[src/rtl/dmem_pkg.sv]
// Shared types and constants for the data-memory router: FSM states, access
// sizes, RISC-V fault causes and timer register offsets.
package dmem_pkg;

  typedef enum logic [1:0] {
    IDLE,
    ACCESS,
    RESP
  } state_t;

  localparam logic [1:0] SZ_B = 2'b00;
  localparam logic [1:0] SZ_H = 2'b01;
  localparam logic [1:0] SZ_W = 2'b10;

  localparam logic [3:0] CAUSE_LD_MIS = 4'd4;
  localparam logic [3:0] CAUSE_LD_FLT = 4'd5;
  localparam logic [3:0] CAUSE_ST_MIS = 4'd6;
  localparam logic [3:0] CAUSE_ST_FLT = 4'd7;

  // Word offsets inside the 32 KiB timer window.
  localparam logic [14:0] TMR_CMP_LO  = 15'h0000;
  localparam logic [14:0] TMR_CMP_HI  = 15'h0004;
  localparam logic [14:0] TMR_TIME_LO = 15'h7FF8;
  localparam logic [14:0] TMR_TIME_HI = 15'h7FFC;

  function automatic logic [31:0] merge_be(input logic [31:0] cur,
                                           input logic [31:0] nw,
                                           input logic [3:0]  be);
    for (int unsigned b = 0; b < 4; b++)
      merge_be[8*b +: 8] = be[b] ? nw[8*b +: 8] : cur[8*b +: 8];
  endfunction

endpackage

[src/rtl/dmem_router_lane_align.sv]
// Combinational lane handling: store byte enables / lane replication /
// misalignment, and load shift plus sign or zero extension.
module dmem_lane_align
  import dmem_pkg::*;
(
  input  logic [1:0]  off,
  input  logic [2:0]  size,
  input  logic [31:0] wdata,
  output logic [3:0]  be,
  output logic [31:0] wdata_rep,
  output logic        misalign,
  input  logic [1:0]  ld_off,
  input  logic [2:0]  ld_size,
  input  logic [31:0] rdata,
  output logic [31:0] rdata_ext
);

  logic [31:0] shifted;

  // size 2'b11 falls into the word arm
  always_comb begin
    be        = 4'hF;
    wdata_rep = wdata;
    misalign  = 1'b0;
    case (size[1:0])
      SZ_B: begin
        be        = 4'b0001 << off;
        wdata_rep = {4{wdata[7:0]}};
      end
      SZ_H: begin
        be        = 4'b0011 << off;
        wdata_rep = {2{wdata[15:0]}};
        misalign  = off[0];
      end
      default: misalign = (off != 2'b00);
    endcase
  end

  always_comb begin
    shifted = rdata >> {ld_off, 3'b000};
    case (ld_size[1:0])
      SZ_B: rdata_ext = ld_size[2] ? {24'h0, shifted[7:0]}
                                   : {{24{shifted[7]}}, shifted[7:0]};
      SZ_H: rdata_ext = ld_size[2] ? {16'h0, shifted[15:0]}
                                   : {{16{shifted[15]}}, shifted[15:0]};
      default: rdata_ext = shifted;
    endcase
  end

endmodule

[src/rtl/dmem_router.sv]
// Data-memory router: decodes one CPU load/store against NUM_CH regions and runs
// a req/ack handshake on the winning channel. Optional timer under MTIMER_EN.
module dmem_router
  import dmem_pkg::*;
#(
  parameter int unsigned          NUM_CH     = 4,
  parameter logic [NUM_CH*32-1:0] CH_BASE    = {32'h8000_0000, 32'h2100_0000,
                                                32'h2000_0000, 32'h0000_0000},
  parameter logic [NUM_CH*32-1:0] CH_MASK    = {32'hFE00_0000, 32'hFFFF_0000,
                                                32'hFFFF_0000, 32'hFFFF_0000},
  parameter int unsigned          TIMEOUT    = 1023,
  parameter logic [31:0]          TIMER_BASE = 32'h2000_4000
) (
  input  logic                 clk,
  input  logic                 rst,
  input  logic                 cpu_req,
  input  logic                 cpu_we,
  input  logic [31:0]          cpu_addr,
  input  logic [31:0]          cpu_wdata,
  input  logic [2:0]           cpu_size,
  output logic                 cpu_done,
  output logic [31:0]          cpu_rdata,
  output logic                 cpu_fault,
  output logic [3:0]           cpu_cause,
  output logic [NUM_CH-1:0]    ch_req,
  output logic                 ch_we,
  output logic [31:0]          ch_addr,
  output logic [3:0]           ch_be,
  output logic [31:0]          ch_wdata,
  input  logic [NUM_CH-1:0]    ch_ack,
  input  logic [NUM_CH*32-1:0] ch_rdata,
  output logic                 timer_irq
);

  localparam int unsigned SEL_W = (NUM_CH > 1) ? $clog2(NUM_CH) : 1;

  state_t            state;
  logic [SEL_W-1:0]  sel;
  logic [31:0]       cnt;
  logic              we_q;
  logic [1:0]        off_q;
  logic [2:0]        size_q;

  logic [3:0]        be;
  logic [31:0]       wdata_rep;
  logic              misalign;
  logic [1:0]        ld_off;
  logic [2:0]        ld_size;
  logic [31:0]       ld_rdata;
  logic [31:0]       rdata_ext;

  logic              hit;
  logic [SEL_W-1:0]  hit_idx;
  logic              timer_hit;
  logic [31:0]       timer_rd;

  always_comb begin
    hit     = 1'b0;
    hit_idx = '0;
    for (int unsigned i = 0; i < NUM_CH; i++) begin
      if (!hit && ((cpu_addr & CH_MASK[32*i +: 32]) == CH_BASE[32*i +: 32])) begin
        hit     = 1'b1;
        hit_idx = SEL_W'(i);
      end
    end
  end

  // One extender serves timer reads (IDLE, live CPU fields) and channel reads
  // (ACCESS, fields captured at request time).
  assign ld_off   = (state == IDLE) ? cpu_addr[1:0] : off_q;
  assign ld_size  = (state == IDLE) ? cpu_size : size_q;
  assign ld_rdata = (state == IDLE) ? timer_rd : ch_rdata[{sel, 5'b00000} +: 32];

  dmem_lane_align u_align (
    .off       (cpu_addr[1:0]),
    .size      (cpu_size),
    .wdata     (cpu_wdata),
    .be        (be),
    .wdata_rep (wdata_rep),
    .misalign  (misalign),
    .ld_off    (ld_off),
    .ld_size   (ld_size),
    .rdata     (ld_rdata),
    .rdata_ext (rdata_ext)
  );

  always_ff @(posedge clk) begin
    if (rst) begin
      state     <= IDLE;
      sel       <= '0;
      cnt       <= '0;
      we_q      <= 1'b0;
      off_q     <= '0;
      size_q    <= '0;
      cpu_done  <= 1'b0;
      cpu_rdata <= '0;
      cpu_fault <= 1'b0;
      cpu_cause <= '0;
      ch_req    <= '0;
      ch_we     <= 1'b0;
      ch_addr   <= '0;
      ch_be     <= '0;
      ch_wdata  <= '0;
    end else begin
      cpu_done <= 1'b0;
      case (state)
        IDLE: begin
          cnt       <= '0;
          cpu_rdata <= '0;
          cpu_fault <= 1'b0;
          cpu_cause <= '0;
          if (cpu_req) begin
            we_q   <= cpu_we;
            off_q  <= cpu_addr[1:0];
            size_q <= cpu_size;
            if (misalign) begin
              state     <= RESP;
              cpu_done  <= 1'b1;
              cpu_fault <= 1'b1;
              cpu_cause <= cpu_we ? CAUSE_ST_MIS : CAUSE_LD_MIS;
            end else if (timer_hit) begin
              state     <= RESP;
              cpu_done  <= 1'b1;
              cpu_rdata <= cpu_we ? '0 : rdata_ext;
            end else if (hit) begin
              state    <= ACCESS;
              sel      <= hit_idx;
              ch_req   <= NUM_CH'(1) << hit_idx;
              ch_we    <= cpu_we;
              ch_addr  <= {cpu_addr[31:2], 2'b00};
              ch_be    <= be;
              ch_wdata <= wdata_rep;
            end else begin
              state     <= RESP;
              cpu_done  <= 1'b1;
              cpu_fault <= 1'b1;
              cpu_cause <= cpu_we ? CAUSE_ST_FLT : CAUSE_LD_FLT;
            end
          end
        end
        ACCESS: begin
          cnt <= cnt + 32'd1;
          if (ch_ack[sel]) begin
            state     <= RESP;
            ch_req    <= '0;
            cpu_done  <= 1'b1;
            cpu_rdata <= we_q ? '0 : rdata_ext;
          end else if (cnt + 32'd1 == TIMEOUT) begin
            state     <= RESP;
            ch_req    <= '0;
            cpu_done  <= 1'b1;
            cpu_fault <= 1'b1;
            cpu_cause <= we_q ? CAUSE_ST_FLT : CAUSE_LD_FLT;
          end
        end
        RESP: begin
          state     <= IDLE;
          cpu_rdata <= '0;
          cpu_fault <= 1'b0;
          cpu_cause <= '0;
        end
        default: state <= IDLE;
      endcase
    end
  end

`ifdef MTIMER_EN
  logic [63:0] mtime;
  logic [63:0] mtimecmp;
  logic [31:0] toff;
  logic [14:0] tword;
  logic        twr;

  assign toff      = cpu_addr - TIMER_BASE;
  assign tword     = toff[14:0] & 15'h7FFC;
  assign timer_hit = (toff[31:15] == '0);
  assign twr       = (state == IDLE) && cpu_req && cpu_we && !misalign && timer_hit;

  always_comb begin
    case (tword)
      TMR_CMP_LO:  timer_rd = mtimecmp[31:0];
      TMR_CMP_HI:  timer_rd = mtimecmp[63:32];
      TMR_TIME_LO: timer_rd = mtime[31:0];
      TMR_TIME_HI: timer_rd = mtime[63:32];
      default:     timer_rd = '0;
    endcase
  end

  // A CPU write to mtime takes precedence over the free-running increment.
  always_ff @(posedge clk) begin
    if (rst) begin
      mtime     <= '0;
      mtimecmp  <= '1;
      timer_irq <= 1'b0;
    end else begin
      mtime     <= mtime + 64'd1;
      timer_irq <= (mtime >= mtimecmp);
      if (twr) begin
        case (tword)
          TMR_CMP_LO:  mtimecmp[31:0]  <= merge_be(mtimecmp[31:0],  wdata_rep, be);
          TMR_CMP_HI:  mtimecmp[63:32] <= merge_be(mtimecmp[63:32], wdata_rep, be);
          TMR_TIME_LO: mtime[31:0]     <= merge_be(mtime[31:0],     wdata_rep, be);
          TMR_TIME_HI: mtime[63:32]    <= merge_be(mtime[63:32],    wdata_rep, be);
          default: ;
        endcase
      end
    end
  end
`else
  logic unused_timer_base;

  assign unused_timer_base = ^TIMER_BASE;
  assign timer_hit         = 1'b0;
  assign timer_rd          = '0;
  assign timer_irq         = 1'b0;
`endif

endmodule
[config.mk]
export PLATFORM = asap7
export DESIGN_NAME = dmem_router
export DESIGN_NICKNAME = d
export VERILOG_FILES = /design/src/rtl/dmem_pkg.sv /design/src/rtl/dmem_router_lane_align.sv /design/src/rtl/dmem_router.sv
export SDC_FILE = /design/constraint.sdc
export NUM_CORES = 1
export LEC_CHECK = 0
export BUFFER_PORTS_ARGS = -buffer_cell BUFx2_ASAP7_75t_R
export CORE_ASPECT_RATIO = 0.9
export CORE_UTILIZATION = 25
export CORNER = TC
export CTS_CLUSTER_DIAMETER = 40
export DETAILED_ROUTE_END_ITERATION = 12
export PLACE_DENSITY = 0.46
export SLEW_MARGIN = 20
export SYNTH_ARGS = -nofsm -noshare
export SYNTH_HDL_FRONTEND = slang
export SYNTH_SLANG_ARGS = --single-unit
[constraint.sdc]
# times in ps, capacitances in fF
create_clock -name clk -period 1178 [get_ports clk]
set_input_delay 235.6 -clock clk [delete_from_list [all_inputs] [get_ports clk]]
set_output_delay 235.6 -clock clk [all_outputs]
set_load 2 [all_outputs]
==> impl_metrics.yaml, run 1 <==
clock_network:
  numClockSinks: 149
  cts_hold_buf: 0
  numCtsBuffers: 17
  h-tree-depth: 4
  cts_root_buffer: "BUFx8"
  post_cts_resized: 0
  post-cts-setup-buffer-count: 0
  clk_latency_ps: 82
  clk_pin_slew_worst_paths_ps: 14
  clk_path_buf_depth: 2
  cts_tree: "built"
route:
  routed_wl_um: 4290
  routedWlPerCell_um: 2.58
  vias: 11900
  drtPass1Iterations: 4
  drc_errors: 0
  drt_first_iter_violations: 267
  ant_nets: 0
  viasPerCell: 7.15
cells_and_area:
  syn_to_final_growth_pct: 21.5
  layout_commonest_cell: "BUFx2"
  drive_above_1_share_pct: 47.0
  final_cell_mix: "BUFx2, INVx1, DFFHQNx1, OA211x2, OR2x2"
  antenna-diode-count: 0
  nets: 1691
yosys:
  synth_xor_area_share_pct: 1.38
  synth_seq_cells: 149
  avgSynthCellArea_um2: 0.113
  yosys.area_share.adder_pct: 0
  synth_compound_area_share_pct: 29.7
  synthesis.area_um2: 140
  ys_async_sr_fraction_pct: 0
  syn-instance-count: 1236
  synth_comb_area_leader: "compound AO/OA/AOI/OAI gates"
  yosysSeqAreaShare_pct: 31.0
  synthSimpleGateAreaFrac_pct: 26.8
  synthFlopType: "DFFHQNx1"
  ys.warnings.count: 1
  ys_types: 40
placed_design:
  port_buffers: 310
  place_hpwl_um: 3320
  place_congestion: 0.561
  dp_slack_ps: 539
global_routing:
  grt_pass1_wl_um: 6340
  grt_max_degree: 84
  grt_pass1_vias: 11400
  gr-usage-all-layers_pct: 7.74
  gr-total-overflow: 0
timing:
  setup_viol: 0
  finalMaxSlewViolations: 0
  worst_slew_margin_rel_pct: 24.9
  hold_viol_final: 0
  rsz0062_at_grt: "false"
  tightestPinTransition_ps: 240
  fin_crit_sh_pct: 48.5
  final.setup.worst_slack_ps: 606
  finalClockSkew_ps: 8.94
  fmax_mhz: 1750
  final.min_clock_period_ps: 572
  timing.setup.tns_ps: 0
pwr:
  power_uw: 396
  leakagePower_uw: 0.166
  power_density_mw_per_mm2: 2330
  vdd_drop_max_v: 0.00109
floorplanning:
  die_h_um: 24.5
  die_w_um: 27.0
  start_util_pct: 25.4
  io_pins: 315
  die-area_um2: 659
  core_um2: 551
  row_count: 82
worst_hold_path:
  min-delay-start: "ch_be[0]"
  holdPathEnd: "ch_be[0]"
  holdPathStages: 1
  worst_hold_path_type: "reg2reg"
worst_setup_path:
  critical_path_class: "in2reg"
  timing.rr.start: "state[0]"
  path_max_fanout: 53
  cp.arrival_ps: 637
  rrSetupSlack_ps: 627
  r2r_end: "cpu_rdata[29]"
  r2r_cells: 7
  required_ps: 1243
  crit_path_start_kind: "input pin"
  crit_path_end_kind: "flip-flop"
flow_run:
  cap_violations: 0
status:
  outcome: "completed"
[critical path, cell delays in order]
cell	delay [ps]
BUFx2	17
OR5x1	50
OR5x1	46
OA21x2	31
OR3x1	75
BUFx3	74
OR3x1	48
OA211x2	35
[where the power goes]
| group | switching, µW | internal (µW) | total, µW |
|---|---|---|---|
| clock network | 73.8 | 121 | 195 |
| registers | 1.20 | 152 | 153 |
| logic | 23.6 | 23.8 | 47.5 |
| total | 98.6 | 297 | 396 |
[state kept, by name (all words and copies together), names as in the netlist]
signal / cells
off_q: 2
size_q: 3
ch_we: 1
state: 2
ch_wdata: 32
ch_req: 4
cpu_cause: 2
cnt: 32
cpu_fault: 1
ch_addr: 30
cpu_done: 1
sel: 2
ch_be: 4
we_q: 1
cpu_rdata: 32
[kinds of logic (layout without fill, tap and decap cells)]
logic type | Yosys count | after routing
compound gates | 371 | 371
xor+xnor | 12 | 12
buf+inv | 288 | 549
flops | 149 | 149
other cells | 1 | 4
simple gates | 415 | 415
[per-layer routing]
| metal | wire length, µm | share of wire [%] | global-route usage [%] |
|---|---|---|---|
| M5 | 304 | 7.1 | 3.41 |
| M2 | 1780 | 41 | 17.5 |
| M6 | 0 | 0 | 0 |
| M4 | 365 | 8.5 | 3.32 |
| M7 | 0 | 0 | 0 |
| M3 | 1840 | 43 | 13.9 |
[cell usage after synthesis, types with 2 or more instances]
cell type	n	area (µm²)
OA211x2	146	17.0
OR2x2	94	8.22
BUFx6f	2	0.292
OR4x2	2	0.233
AO32x1	4	0.467
OAI22x1	15	2.19
OA21x2	39	3.98
BUFx2	88	6.42
XOR2x2	5	0.802
INVx1	197	8.62
OR5x1	8	0.933
AO22x1	9	1.18
XNOR2x2	6	0.962
AOI21x1	34	3.97
DFFHQNx1	149	43.4
OR4x1	20	2.04
OAI21x1	15	1.75
NOR2x1	44	3.85
AND4x1	7	0.714
AND2x2	46	4.02
OA22x2	6	0.875
NAND2x1	89	7.79
AND5x1	4	0.467
AOI211x1	7	1.22
AND3x1	16	1.40
AO21x1	88	7.70
OR3x1	79	6.91
AO221x1	2	0.292
NOR3x1	3	0.481
AO21x2	2	0.204
[worst max-delay path by stage]
stage                      start  cells past startpoint             to
floorplan           cpu_addr[30]                      8         sel[0]
detailed placement  cpu_addr[30]                      8   ch_wdata[28]
finish              cpu_addr[30]                      8   ch_wdata[28]
global route        cpu_addr[30]                      8   ch_wdata[28]
CTS                     state[0]                      7  cpu_rdata[29]
global placement    cpu_addr[30]                      8   ch_wdata[25]
[area by class of cell]
| type | count | area (µm²) |
|---|---|---|
| repair buffers | 321 | 23.9 |
| tie cells | 4 | 0.175 |
| multi-input cells | 798 | 81.2 |
| well taps | 164 | 4.78 |
| fillers | 2704 | 381 |
| clock buffers | 22 | 6.47 |
| inverters | 197 | 8.63 |
| flip-flops and latches | 149 | 43.5 |
| clock inverters | 9 | 1.57 |
[through the flow]
| step | instances | util, % | hold slack, ps | cell area, µm² |
|---|---|---|---|---|
| floorplan | 1239 | - | 56.4 | 140 |
| global placement | 1630 | 29.3 | 58.6 | 162 |
| detailed placement | 1632 | 29.4 | 58.9 | 162 |
| CTS | 1663 | 30.8 | 59.4 | 170 |
| global route | 1664 | 30.9 | 63.0 | 170 |
| finish | 1664 | 30.9 | 58.4 | 170 |
No activity file was read; power rests on OpenSTA's default activity.
==> run 2: changes to the inputs <==
==> constraint.sdc (replaced) <==
# times in ps, capacitances in fF
create_clock -name clk -period 560 [get_ports clk]
set_input_delay 112 -clock clk [delete_from_list [all_inputs] [get_ports clk]]
set_output_delay 112 -clock clk [all_outputs]
set_load 2 [all_outputs]
==> run 2 against run 1 <==
  * Power up 110%
  * Sequential cell count unchanged
  * Worst setup slack worse by 530 ps
  * Hold slack worse by 0.27 ps
  * First-iteration DRC count down 16%
  * Via count up 1.0%
  * Critical path type is now reg2reg
  * Largest power group unchanged
==> impl_metrics.yaml, run 2 (synthesis results as in run 1) <==
global_routing:
  busiest_layer: "M2"
  gr-usage-all-layers_pct: 7.72
  grt_max_degree: 110
  gr-total-overflow: 0
  gr-usage-m2_pct: 17.7
  grt_pass1_vias: 11100
  use_m3_pct: 13.5
  m4_usage_pct: 3.28
  grt_pass1_wl_um: 6290
pwr:
  power.share.switching_pct: 26.1
  clockPowerShare_pct: 49.1
  p_sw_uw: 217
  vdd_drop_max_v: 0.00212
  internal_power_uw: 613
  leakagePower_uw: 0.167
  power_density_mw_per_mm2: 4860
  combinationalPowerShare_pct: 12.2
  seqPwrFrac_pct: 38.7
cells_and_area:
  layout_commonest_cell: "BUFx2"
  fin_area_um2: 171
  largestRegisters: "ch_wdata: 32 flops, cnt: 32 flops, cpu_rdata: 32 flops"
  final_cell_mix: "BUFx2, INVx1, DFFHQNx1, OA211x2, OR2x2"
  drive_above_1_share_pct: 47.3
  antenna-diode-count: 0
  nets: 1699
  syn_to_final_growth_pct: 21.8
worst_setup_path:
  crit_path_cell_trace: "BUFx10, NAND2x1, OA211x2, NOR2x1, AO21x1, BUFx3, OR2x2, AOI21x1"
  required_ps: 625
  critical_path_class: "reg2reg"
  r2r_cells: 8
  rrSetupSlack_ps: 75
  r2r_end: "cpu_rdata[25]"
  cp.arrival_ps: 550
  crit_path_start_kind: "flip-flop"
  crit_path_end_kind: "flip-flop"
  timing.rr.start: "sel[0]"
  slowest_stage: "DFFHQNx3"
  slowest_delay_ps: 96
  path_max_fanout: 109
route:
  vias: 12000
  drtPass1Iterations: 4
  routed_wl_um: 4280
  viasPerCell: 7.18
  drc_errors: 0
  routedWlPerCell_um: 2.56
  ant_nets: 0
  drt_first_iter_violations: 223
timing:
  setup_viol: 0
  rsz0062_at_grt: "false"
  fin_crit_sh_pct: 86.6
  tightestPinTransition_ps: 239
  hold_viol_final: 0
  fmax_mhz: 2060
  worst_slew_margin_rel_pct: 25.2
  final.min_clock_period_ps: 485
  finalClockSkew_ps: 10.2
  timing.setup.tns_ps: 0
  finalMaxSlewViolations: 0
clock_network:
  clk_latency_ps: 84
  clk_path_buf_depth: 2
  post_cts_resized: 0
  clk_pin_slew_worst_paths_ps: 14
  cts_tree: "built"
  cts_hold_buf: 0
  h-tree-depth: 4
  post-cts-setup-buffer-count: 0
  cts_root_buffer: "BUFx8"
  numClockSinks: 149
  numCtsBuffers: 17
worst_hold_path:
  holdPathEnd: "ch_be[0]"
  worst_hold_path_type: "reg2reg"
  holdPathStages: 1
  min-delay-start: "ch_be[0]"
floorplanning:
  die-area_um2: 659
  row_count: 82
  io_pins: 315
  start_util_pct: 25.4
  die_w_um: 27.0
  core_um2: 551
  die_h_um: 24.5
placed_design:
  port_buffers: 310
  place_hpwl_um: 3300
  post_dp_cell_area_um2: 163
  place_congestion: 0.566
status:
  outcome: "completed"
flow_run:
  cap_violations: 0
[run 2: worst max-delay path by stage]
stage / start / end / slack [ps] / depth (start not counted)
after floorplan: cnt[5] / cpu_done / 144 / 10
after global placement: cnt[5] / cpu_done / 115 / 8
after detailed placement: cnt[5] / cpu_done / 112 / 8
after CTS: cnt[5] / cpu_done / 115 / 8
after global routing: sel[0] / cpu_rdata[19] / 67 / 8
final: sel[0] / cpu_rdata[25] / 75 / 8
[run 2: cell type report]
class,instances,area (µm²)
Clock buffer,20,6.02
Inverter,197,8.63
Sequential cell,149,43.5
Tap cell,164,4.78
Fill cell,2732,380
Clock inverter,12,1.74
Timing Repair Buffer,329,24.7
Tie cell,4,0.175
Multi-Input combinational cell,798,81.2
[run 2: power groups by stage]
stage	logic (µW)	clock network, µW	registers (µW)
floorplan	64.6	0	330
global placement	101	0	330
detailed placement	101	0	330
CTS	101	413	321
global route	107	425	321
finish	102	407	321
[run 2: metrics by stage]
step,hold slack (ps),instances,setup WS [ps],util [%],total power [µW]
final,58.1,1673,75.3,31.0,830
after global routing,60.9,1673,66.5,31.0,853
after CTS,59.2,1672,115,30.9,836
after detailed placement,58.4,1640,112,29.5,431
after global placement,58.8,1640,115,29.5,432
after floorplan,56.4,1239,144,-,394
[run 2: critical path: cells and delay by family (launching register included)]
kind            cells  cell delay, ps
buf+inv             2              88
simple gates        3             115
compound gates      3              77
flops               1              96
[run 2: layer usage]
metal / vias up / wire [µm]
M1: 4711 / -
M2: 6402 / 1810
M3: 654 / 1790
M4: 249 / 355
M5: 4 / 313
M6: 0 / 0
M7: - / 0
==> run 3: changes to the inputs <==
--- a/config.mk
+++ b/config.mk
@@ -12,6 +12,7 @@
 export CTS_CLUSTER_DIAMETER = 40
 export DETAILED_ROUTE_END_ITERATION = 12
 export PLACE_DENSITY = 0.46
+export RECOVER_POWER = 50
 export SLEW_MARGIN = 20
 export SYNTH_ARGS = -nofsm -noshare
 export SYNTH_HDL_FRONTEND = slang
==> run 3 against run 2 <==
  * Sequential share of layout area barely moved
  * Critical path type unchanged
  * Cell count did not move
  * Count of clock-buffer cells in the layout did not move
  * Core utilization barely moved
==> impl_metrics.yaml, run 3 (synthesis results as in run 1) <==
placed_design:
  port_buffers: 310
  place_congestion: 0.566
  post_dp_cell_area_um2: 163
  place_hpwl_um: 3300
  dp_cells: 1640
clock_network:
  numCtsBuffers: 17
  clk_pin_slew_worst_paths_ps: 14
  clk_path_buf_depth: 2
  clk_latency_ps: 83
  post_cts_resized: 0
  post-cts-setup-buffer-count: 0
  cts_tree: "built"
  h-tree-depth: 4
  numClockSinks: 149
  cts_hold_buf: 0
  cts_root_buffer: "BUFx8"
pwr:
  internal_power_uw: 613
  p_sw_uw: 216
  leakagePower_uw: 0.167
  clockPowerShare_pct: 49.0
  combinationalPowerShare_pct: 12.2
  seqPwrFrac_pct: 38.7
  vdd_drop_max_v: 0.00212
  power.share.switching_pct: 26.0
  power_density_mw_per_mm2: 4860
  power_uw: 829
timing:
  hold_viol_final: 0
  setup_viol: 0
  whs_ps: 58.1
  timing.setup.tns_ps: 0
  fmax_mhz: 2070
  worst_slew_margin_rel_pct: 26.7
  fin_crit_sh_pct: 86.2
  tightestPinTransition_ps: 235
  finalClockSkew_ps: 8.69
  rsz0062_at_grt: "false"
  finalMaxSlewViolations: 0
  final.min_clock_period_ps: 483
cells_and_area:
  nets: 1699
  fillers: 2731
  fin_area_um2: 171
  antenna-diode-count: 0
  finalNonFillerCells: 1673
  final_cell_mix: "BUFx2, INVx1, DFFHQNx1, OA211x2, OR2x2"
  drive_above_1_share_pct: 47.3
  layout_commonest_cell: "BUFx2"
  largestRegisters: "ch_wdata: 32 flops, cnt: 32 flops, cpu_rdata: 32 flops"
  syn_to_final_growth_pct: 21.8
route:
  routed_wl_um: 4270
  routedWlPerCell_um: 2.55
  drc_errors: 0
  drtPass1Iterations: 4
  vias: 12000
  ant_nets: 0
  wl_m2_um: 1800
  drt_first_iter_violations: 219
  dr_wl_m4_um: 360
  wl_m3_um: 1790
  viasPerCell: 7.15
floorplanning:
  core_um2: 551
  start_util_pct: 25.4
  io_pins: 315
  row_count: 82
  die_w_um: 27.0
  die-area_um2: 659
  die_h_um: 24.5
worst_setup_path:
  slowest_delay_ps: 96
  crit_path_start_kind: "flip-flop"
  crit_end: "cpu_rdata[19]"
  cp-startpoint: "sel[0]"
  slowest_stage: "DFFHQNx3"
  cp.arrival_ps: 547
  required_ps: 624
  cp_top_family: "simple AND/OR/NAND/NOR gates"
  r2r_end: "cpu_rdata[19]"
  timing.rr.start: "sel[0]"
  rrSetupSlack_ps: 77
  critPathBufInv: 2
  path_max_fanout: 109
  critical_path_class: "reg2reg"
  crit_path_cell_trace: "BUFx10, NAND2x1, OA211x2, NOR2x1, AO21x1, BUFx3, OR2x2, AOI21x1"
  cp_num_cells: 8
  r2r_cells: 8
  crit_path_end_kind: "flip-flop"
global_routing:
  grt_max_degree: 110
  grt_pass1_wl_um: 6290
  grt_pass1_vias: 11100
  gr-total-overflow: 0
  gr-usage-all-layers_pct: 7.72
flow_run:
  cap_violations: 0
status:
  outcome: "completed"
worst_hold_path:
  worst_hold_path_type: "reg2reg"
-- run 3: cell types whose count changed in the layout (fill, tap and decap cells not counted) --
cell / before / now
BUFx2: 311 / 315
BUFx3: 16 / 12
-- run 3: metrics by stage --
step,util (%),setup slack [ps]
6_report,31.0,77.4
5_1_grt,31.0,66.3
3_5_place_dp,29.5,112
3_3_place_gp,29.5,115
2_1_floorplan,-,144
4_1_cts,30.9,115
-- run 3: cell type report --
class                           count  area, µm²  share of cell area (%)
Clock inverter                     12       1.74                    1.02
Tap cell                          164       4.78                    2.80
Multi-Input combinational cell    798       81.2                    47.6
Inverter                          197       8.63                    5.06
Tie cell                            4      0.175                   0.103
Sequential cell                   149       43.5                    25.5
Timing Repair Buffer              329       24.6                    14.4
Clock buffer                       20       6.02                    3.53
-- run 3: routing by layer --
layer | vias up | track usage, % | part of all wire (%)
M7 | - | 0 | 0
M6 | 0 | 0 | 0
M5 | 4 | 3.64 | 7.3
M4 | 253 | 3.28 | 8.4
M3 | 647 | 13.5 | 42
M2 | 6347 | 17.7 | 42
M1 | 4712 | - | -
-- run 3: worst min-delay path by stage --
stage	cells past startpoint	to	from
2_1_floorplan	1	ch_be[0]	ch_be[0]
3_3_place_gp	1	ch_be[0]	ch_be[0]
3_5_place_dp	1	ch_be[0]	ch_be[0]
4_1_cts	1	ch_be[0]	ch_be[0]
5_1_grt	2	ch_addr[28]	ch_addr[28]
6_report	1	ch_be[0]	ch_be[0]
-- run 3: worst reg2reg max path: stages, from the launching register on --
cell and delay (ps):
DFFHQNx3 96, BUFx10 52, NAND2x1 111, OA211x2 38, NOR2x1 27, AO21x1 28, BUFx3 40, OR2x2 62
AOI21x1 12
-- run 3: power by group through the flow --
stage          clock (µW)  sequential (µW)  combinational, µW
2_1_floorplan           0              330               64.6
3_3_place_gp            0              330                101
3_5_place_dp            0              330                101
4_1_cts               413              321                101
5_1_grt               425              321                107
6_report              406              321                102
